`src/rtl/uart_tx_fifo.sv`:
```
// Fabric-side UART transmitter: byte FIFO feeding an 8N1 serialiser.
// Define UART_TX_PARITY_EN to add an even-parity bit (8E1 frames).
`timescale 1ns/1ps
module uart_tx_fifo #(
    parameter int BAUD_DIV   = 434,
    parameter int FIFO_DEPTH = 16,
    parameter int STOP_BITS  = 1
) (
    input  logic                            clock,
    input  logic                            reset,
    input  logic [7:0]                      tx_data,
    input  logic                            tx_valid,
    output logic                            tx_ready,
    output logic                            tx,
    output logic                            busy,
    output logic [$clog2(FIFO_DEPTH+1)-1:0] fifo_count,
    output logic                            overflow
);

    localparam int CW = $clog2(FIFO_DEPTH + 1);
    localparam int PW = $clog2(FIFO_DEPTH);
    localparam int BW = $clog2(BAUD_DIV);

    localparam logic [CW-1:0] FULL      = CW'(FIFO_DEPTH);
    localparam logic [BW-1:0] BAUD_LAST = BW'(BAUD_DIV - 1);
    localparam logic [2:0]    STOP_LAST = 3'(STOP_BITS - 1);

`ifdef UART_TX_PARITY_EN
    typedef enum logic [2:0] {
        IDLE   = 3'd0,
        START  = 3'd1,
        DATA   = 3'd2,
        PARITY = 3'd3,
        STOP   = 3'd4
    } state_t;
`else
    typedef enum logic [2:0] {
        IDLE  = 3'd0,
        START = 3'd1,
        DATA  = 3'd2,
        STOP  = 3'd4
    } state_t;
`endif

    state_t state;
    state_t state_n;

    logic [7:0]    mem [FIFO_DEPTH];
    logic [PW-1:0] wr_ptr;
    logic [PW-1:0] rd_ptr;
    logic [CW-1:0] count_n;

    logic [BW-1:0] baud;
    logic [BW-1:0] baud_n;
    logic [2:0]    bit_idx;
    logic [2:0]    bit_idx_n;
    logic [7:0]    shift;
    logic [7:0]    shift_n;

    logic push;
    logic pop;
    logic bit_end;
    logic frame_end;
    logic tx_n;
    logic busy_n;

`ifdef UART_TX_PARITY_EN
    logic parity;
    logic parity_n;
`endif

    assign tx_ready  = (fifo_count != FULL);
    assign push      = tx_valid && tx_ready;
    assign bit_end   = (baud == BAUD_LAST);
    assign frame_end = (state == STOP) && bit_end && (bit_idx == STOP_LAST);
    // Popping on the last stop cycle chains frames with no idle gap.
    assign pop       = ((state == IDLE) || frame_end) && (fifo_count != '0);

    always_ff @(posedge clock) begin
        if (reset) begin
            state <= IDLE;
        end else begin
            state <= state_n;
        end
    end

    always_comb begin
        state_n   = state;
        baud_n    = baud + BW'(1);
        bit_idx_n = bit_idx;
        shift_n   = shift;
`ifdef UART_TX_PARITY_EN
        parity_n  = parity;
`endif
        unique case (state)
            IDLE: begin
                baud_n = '0;
            end
            START: begin
                if (bit_end) begin
                    state_n   = DATA;
                    baud_n    = '0;
                    bit_idx_n = '0;
                end
            end
            DATA: begin
                if (bit_end) begin
                    baud_n = '0;
                    if (bit_idx == 3'd7) begin
                        bit_idx_n = '0;
`ifdef UART_TX_PARITY_EN
                        state_n   = PARITY;
`else
                        state_n   = STOP;
`endif
                    end else begin
                        bit_idx_n = bit_idx + 3'd1;
                        shift_n   = {1'b0, shift[7:1]};
                    end
                end
            end
`ifdef UART_TX_PARITY_EN
            PARITY: begin
                if (bit_end) begin
                    state_n   = STOP;
                    baud_n    = '0;
                    bit_idx_n = '0;
                end
            end
`endif
            STOP: begin
                if (bit_end) begin
                    baud_n = '0;
                    if (bit_idx == STOP_LAST) begin
                        state_n = IDLE;
                    end else begin
                        bit_idx_n = bit_idx + 3'd1;
                    end
                end
            end
            default: begin
                state_n = IDLE;
                baud_n  = '0;
            end
        endcase
        if (pop) begin
            state_n   = START;
            baud_n    = '0;
            bit_idx_n = '0;
            shift_n   = mem[rd_ptr];
`ifdef UART_TX_PARITY_EN
            parity_n  = ^mem[rd_ptr];
`endif
        end
    end

    always_comb begin
        count_n = fifo_count;
        if (push && !pop) begin
            count_n = fifo_count + CW'(1);
        end else if (pop && !push) begin
            count_n = fifo_count - CW'(1);
        end
    end

    // tx and busy are registered from next-state values so they line up
    // with the state they describe.
    always_comb begin
        tx_n = 1'b1;
        unique case (state_n)
            IDLE:   tx_n = 1'b1;
            START:  tx_n = 1'b0;
            DATA:   tx_n = shift_n[0];
`ifdef UART_TX_PARITY_EN
            PARITY: tx_n = parity_n;
`endif
            STOP:   tx_n = 1'b1;
            default: tx_n = 1'b1;
        endcase
        busy_n = (state_n != IDLE) || (count_n != '0);
    end

    always_ff @(posedge clock) begin
        if (reset) begin
            tx         <= 1'b1;
            busy       <= 1'b0;
            fifo_count <= '0;
            overflow   <= 1'b0;
            wr_ptr     <= '0;
            rd_ptr     <= '0;
            baud       <= '0;
            bit_idx    <= '0;
            shift      <= '0;
`ifdef UART_TX_PARITY_EN
            parity     <= 1'b0;
`endif
        end else begin
            tx         <= tx_n;
            busy       <= busy_n;
            fifo_count <= count_n;
            baud       <= baud_n;
            bit_idx    <= bit_idx_n;
            shift      <= shift_n;
`ifdef UART_TX_PARITY_EN
            parity     <= parity_n;
`endif
            if (push) begin
                wr_ptr <= wr_ptr + PW'(1);
            end
            if (pop) begin
                rd_ptr <= rd_ptr + PW'(1);
            end
            if (tx_valid && !tx_ready) begin
                overflow <= 1'b1;
            end
        end
    end

    always_ff @(posedge clock) begin
        if (push) begin
            mem[wr_ptr] <= tx_data;
        end
    end

endmodule

```
`config.mk`:
```
export PLATFORM = asap7
export DESIGN_NAME = uart_tx_fifo
export DESIGN_NICKNAME = d
export VERILOG_FILES = /design/src/rtl/uart_tx_fifo.sv
export SDC_FILE = /design/constraint.sdc
export NUM_CORES = 1
export LEC_CHECK = 0
export BUFFER_PORTS_ARGS = -buffer_cell BUFx3_ASAP7_75t_R
export CAP_MARGIN = 0
export CORE_MARGIN = 1.2
export CORE_UTILIZATION = 62
export CORNER = WC
export DETAILED_ROUTE_END_ITERATION = 12
export PLACE_DENSITY_LB_ADDON = 0.3
export SKIP_CTS_REPAIR_TIMING = 1
export SYNTH_ARGS = -nofsm -noshare
export SYNTH_HDL_FRONTEND = slang
export SYNTH_SLANG_ARGS = --single-unit
```
`constraint.sdc`:
```
# times in ps, capacitances in fF
create_clock -name clock -period 680 [get_ports clock]
set_clock_uncertainty 10 [all_clocks]
set_input_delay 68 -clock clock [delete_from_list [all_inputs] [get_ports clock]]
set_output_delay 68 -clock clock [all_outputs]
set_load 10 [all_outputs]
```
---- After elaboration in Yosys (flattened, before gate mapping) ----
Memory sizes are Yosys's and may differ from the RTL's. A register that Yosys moved wholly into a read port is not among the register bits.
Cells that the tools add are included.
Widths: inputs -> output; s select.
storage, ports and cells
  register bits after elaboration ......... 39
  RAM bits ................................ 128
  bits of input ports ..................... 11
  output and inout port bits .............. 9
  logic and storage cells ................. 81
  memories ................................ 1
memory list
  memory  words  width  rd ports  clocked after memory_dff  write ports  RTL line  text
  mem     16     8      1         1                         1            48        logic [7:0] mem [FIFO_DEPTH];
cells by class
  $add $sub $neg .......................... 6
  equal/unequal tests ..................... 13
  mux-type cells .......................... 24
  bitwise logic cells ..................... 1
  reduce and logical (&&, ||, !) cells .... 25
operators with widths
  cell                 number
  $mux 3               11
  $mux 8               4
  $pmux 3 s4           1
  $mux 5               2
  $ne 2x2->1 const B   5
  $reduce_bool 5->1    2
  $add 9x1->9 const B  1
  $eq 9x9->1 const B   1
  $pmux 3 s3           1
  $add 4x1->4 const B  2
  $mux 4               2
  $logic_and 1x1->1    7
  $eq 3x1->1 const B   2
  $eq 3x2->1 const B   2
  $eq 3x3->1 const B   2
  $logic_not 3->1      2
  $reduce_bool 3->1    2
  $add 5x1->5 const B  1
  $ne 5x5->1 const B   1
  $reduce_and 5->1     1
  $sub 5x1->5 const B  1
  $reduce_bool 2->1    2
  $reduce_or 4->1      1
  $add 3x1->3 const B  1
  other kinds (8)      12

---- Depth between registers and ports, before layout ----
  depth after elaboration ................. 10
  depth in mapped cells ................... 10
  depth with buffers taken out ............ 7

---- Least setup slack after synthesis ----
OpenSTA, ideal clock, no wires.
  path kind ............................... reg2reg
  start point ............................. reg fifo_count[4]
  end point ............................... mem mem[8][6]
  setup time .............................. 9.2 ps
  arrival time ............................ 519.6 ps
  data required time ...................... 660.8 ps
  slack ................................... 141.3 ps
  cell stages (with the launch flop) ...... 10
  buffers on the path ..................... 2
  period minus slack after synthesis ...... 538.7 ps
  path through ............................ DFFHQNx1 INVx2 NAND2x2 AND2x2 AND3x1 AND3x1 BUFx2 BUFx3 NOR2x1 AO21x1
between the ends
  longest elaborated chain between the ends .. 4
RTL lines
  element                       RTL line  text
  start: declaration            16        output logic [$clog2(FIFO_DEPTH+1)-1:0] fifo_count,
  start signal: assignment      200       fifo_count <= count_n;
  $ne 5x5->1                    72        assign tx_ready = (fifo_count != FULL);
  named net tx_ready            13        output logic tx_ready,
  $logic_and 1x1->1             73        assign push = tx_valid && tx_ready;
  $mux 1                        220       if (push) begin
  $mux 1 (implied by the code)  221       mem[wr_ptr] <= tx_data;
  end: declaration              48
The timed path passes the listed nets, and every way through them passes these cells.

==> flow_metrics.tcl <==
set metrics [dict create \
    outcome "finished, final reports clean" \
    syn_area_per_cell_sq_um 0.124 \
    avgRoutedWirePerCell_um 2.04 \
    die-area_sq_um 265 \
    route.m4.wl_um 220 \
    startpoint_type "flop" \
    drtIter0Drc 234 \
    ys_types 34 \
    drive_gt1_share_pct 25.9 \
    fillers 954 \
    grt_start_max_net_pins 45 \
    yosysSeqAreaShare_pct 41.7 \
    synth.most_common_cell "DFFHQNx1" \
    num_io_pins 20 \
    ys_top_cells_by_area "DFFHQNx1 42%, AO21x1 9.2%, NOR2x1 8.1%" \
    hold_class "in -> reg" \
    num-nets-final 958 \
    synth_top_area_share_pct 41.7 \
    drt-pass1-iter-count 4 \
    antennaDiodeCount 0 \
    fp.dieH_um 16.3 \
    cts.sinks 171 \
    rsz0062_at_grt "no" \
    cts_max_level 4 \
    p_per_area_nw_per_um2 6790 \
    wirelength_mm 2.16 \
    cts_made_buffers 17 \
    first_global_vias 7138 \
    period_share_pct 84.1 \
    cts_tree "done" \
    grt_pass1_wl_mm 3.50 \
    clockBufferDepth 2 \
    synthCells 962 \
    leakagePower_nw 1500 \
    rows 50 \
    hold_violations 0 \
    relSlewSlack_pct 21.9 \
    ys.warnings.count 1 \
    place_hpwl_mm 1.43 \
    crit_arrival_ps 665 \
    drt-m2-wl_um 867 \
    endpoint_kind "flop" \
    async_reset_ff_share_pct 0 \
    cap_violations 0 \
    wl_m3_mm 1.04 \
    insertion_delay_ps 126 \
    ir_drop_uv 2630 \
    gr-total-overflow 0 \
    dr_total_vias 7906 \
    crit_required_ps 773 \
    cp_max_fo 11 \
    synth_top_cell_by_area "DFFHQNx1" \
    fp.dieW_um 16.3 \
    yosys_register_bits 171 \
    setup_violations 0 \
    post-route-min-period_ps 572 \
    start_util_pct 64.0 \
    synthesis.nets 973 \
    avgViaCountPerCell 7.47 \
    core_sq_um 187 \
    max_freq_ghz 1.75 \
    rrSetupSlack_ps 108 \
    crit_type "reg -> reg" \
    cts_root_buffer "BUFx4" \
    synth_common_cells "171 x DFFHQNx1, 126 x AO21x1, 111 x NOR2x1" \
    port_buffers 19 \
    grt_usage_pct 10.1 \
    p_total_uw 855 \
    drtAntennaViolNets 0 \
    ys_dominant_reg_cell "DFFHQNx1" \
    tightest_slew_ps 250 \
    slew_violations 0 \
    area_growth_pct 5.42 \
    drc 0 \
    finalSetupTns_ps 0 \
    gp_congestion 0.602 \
    synth_area_sq_um 120 \
    path_clk_slew_ps 26 \
]
## per-stage QoR
| step | cells | util (%) | worst slack (ps) | cell area [sq um] | hold slack, ps |
|---|---|---|---|---|---|
| finish | 1059 | 67.5 | 108 | 126 | 14.2 |
| global route | 1059 | 67.5 | 96.9 | 126 | 10.3 |
| CTS | 1047 | 67.0 | 115 | 125 | -39.4 |
| detailed placement | 1016 | 63.9 | 118 | 119 | 85.1 |
| global placement | 1016 | 63.9 | 122 | 119 | 85.4 |
| floorplan | 962 | - | 141 | 120 | 70.7 |
## worst paths after layout
path	from	to	cells after the start
min	tx_data[0]	mem[9][0]$_DFFE_PP_	3
min reg2reg	baud[5]$_SDFF_PP0_	baud[5]$_SDFF_PP0_	2
max reg2reg	state[0]$_SDFF_PP0_	flop	7
max	state[0]$_SDFF_PP0_	flop	7
## logic make-up (layout without fill, tap and decap cells)
| group | after synthesis | in the layout | synth area share, % |
|---|---|---|---|
| simple gates | 364 | 364 | 27.2 |
| compound gates | 255 | 255 | 21.7 |
| flops | 171 | 171 | 41.7 |
| buf+inv | 161 | 158 | 7.93 |
| xor+xnor | 11 | 11 | 1.48 |
## metal layers
layer / share of wire, % / global-route usage, %
M7: 0 / 0
M6: 0 / 0
M5: 1.6 / 1.73
M4: 10 / 3.00
M3: 48 / 20.1
M2: 40 / 24.4
## critical path: stages (launching register included)
cell      delay [ps]
DFFHQNx1         124
NAND2x1           33
OR5x1             91
OA33x2            78
OR3x1             72
OR3x1             59
XOR2x2            54
AND2x4            28
## power breakdown
part | leakage [nW] | internal [mW] | switching (mW)
registers | 533 | 0.302 | 0.0353
clock network | 120 | 0.134 | 0.0877
logic | 843 | 0.154 | 0.140
total | 1500 | 0.590 | 0.263
## final cells by class
type | instances | area [sq um] | share of cell area, %
Clock inverter | 5 | 0.467 | 0.370
Multi-Input combinational cell | 630 | 60.2 | 47.8
Sequential cell | 171 | 49.9 | 39.6
Timing Repair Buffer | 39 | 3.21 | 2.55
Tap cell | 100 | 2.92 | 2.31
Clock buffer | 26 | 5.42 | 4.30
Inverter | 88 | 3.89 | 3.09
## registers in the layout, summed over array words and instances (netlist names), named ones only
signal and cells:
baud 9, busy 1, overflow 1, rd_ptr 4
mem 128, tx 1, fifo_count 5, shift 8
state 3, wr_ptr 4, bit_idx 3
## cell usage in the layout, fill, tap and decap left out, drive strengths merged
cell type / instances
DFFHQN: 171
AO21: 126
NOR2: 111
NAND2: 97
INV: 93
OA211: 70
BUF: 65
OR3: 49
AND3: 38
AND2: 37
OA21: 35
OR2: 12
OAI21: 10
AND4: 10
AOI21: 7
XOR2: 6
XNOR2: 5
OR5: 4
AOI211: 3
AND5: 3
OR4: 2
OA33: 1
NOR3: 1
AO33: 1
OA22: 1
OA31: 1
No activity file was read; power rests on OpenSTA's default activity.
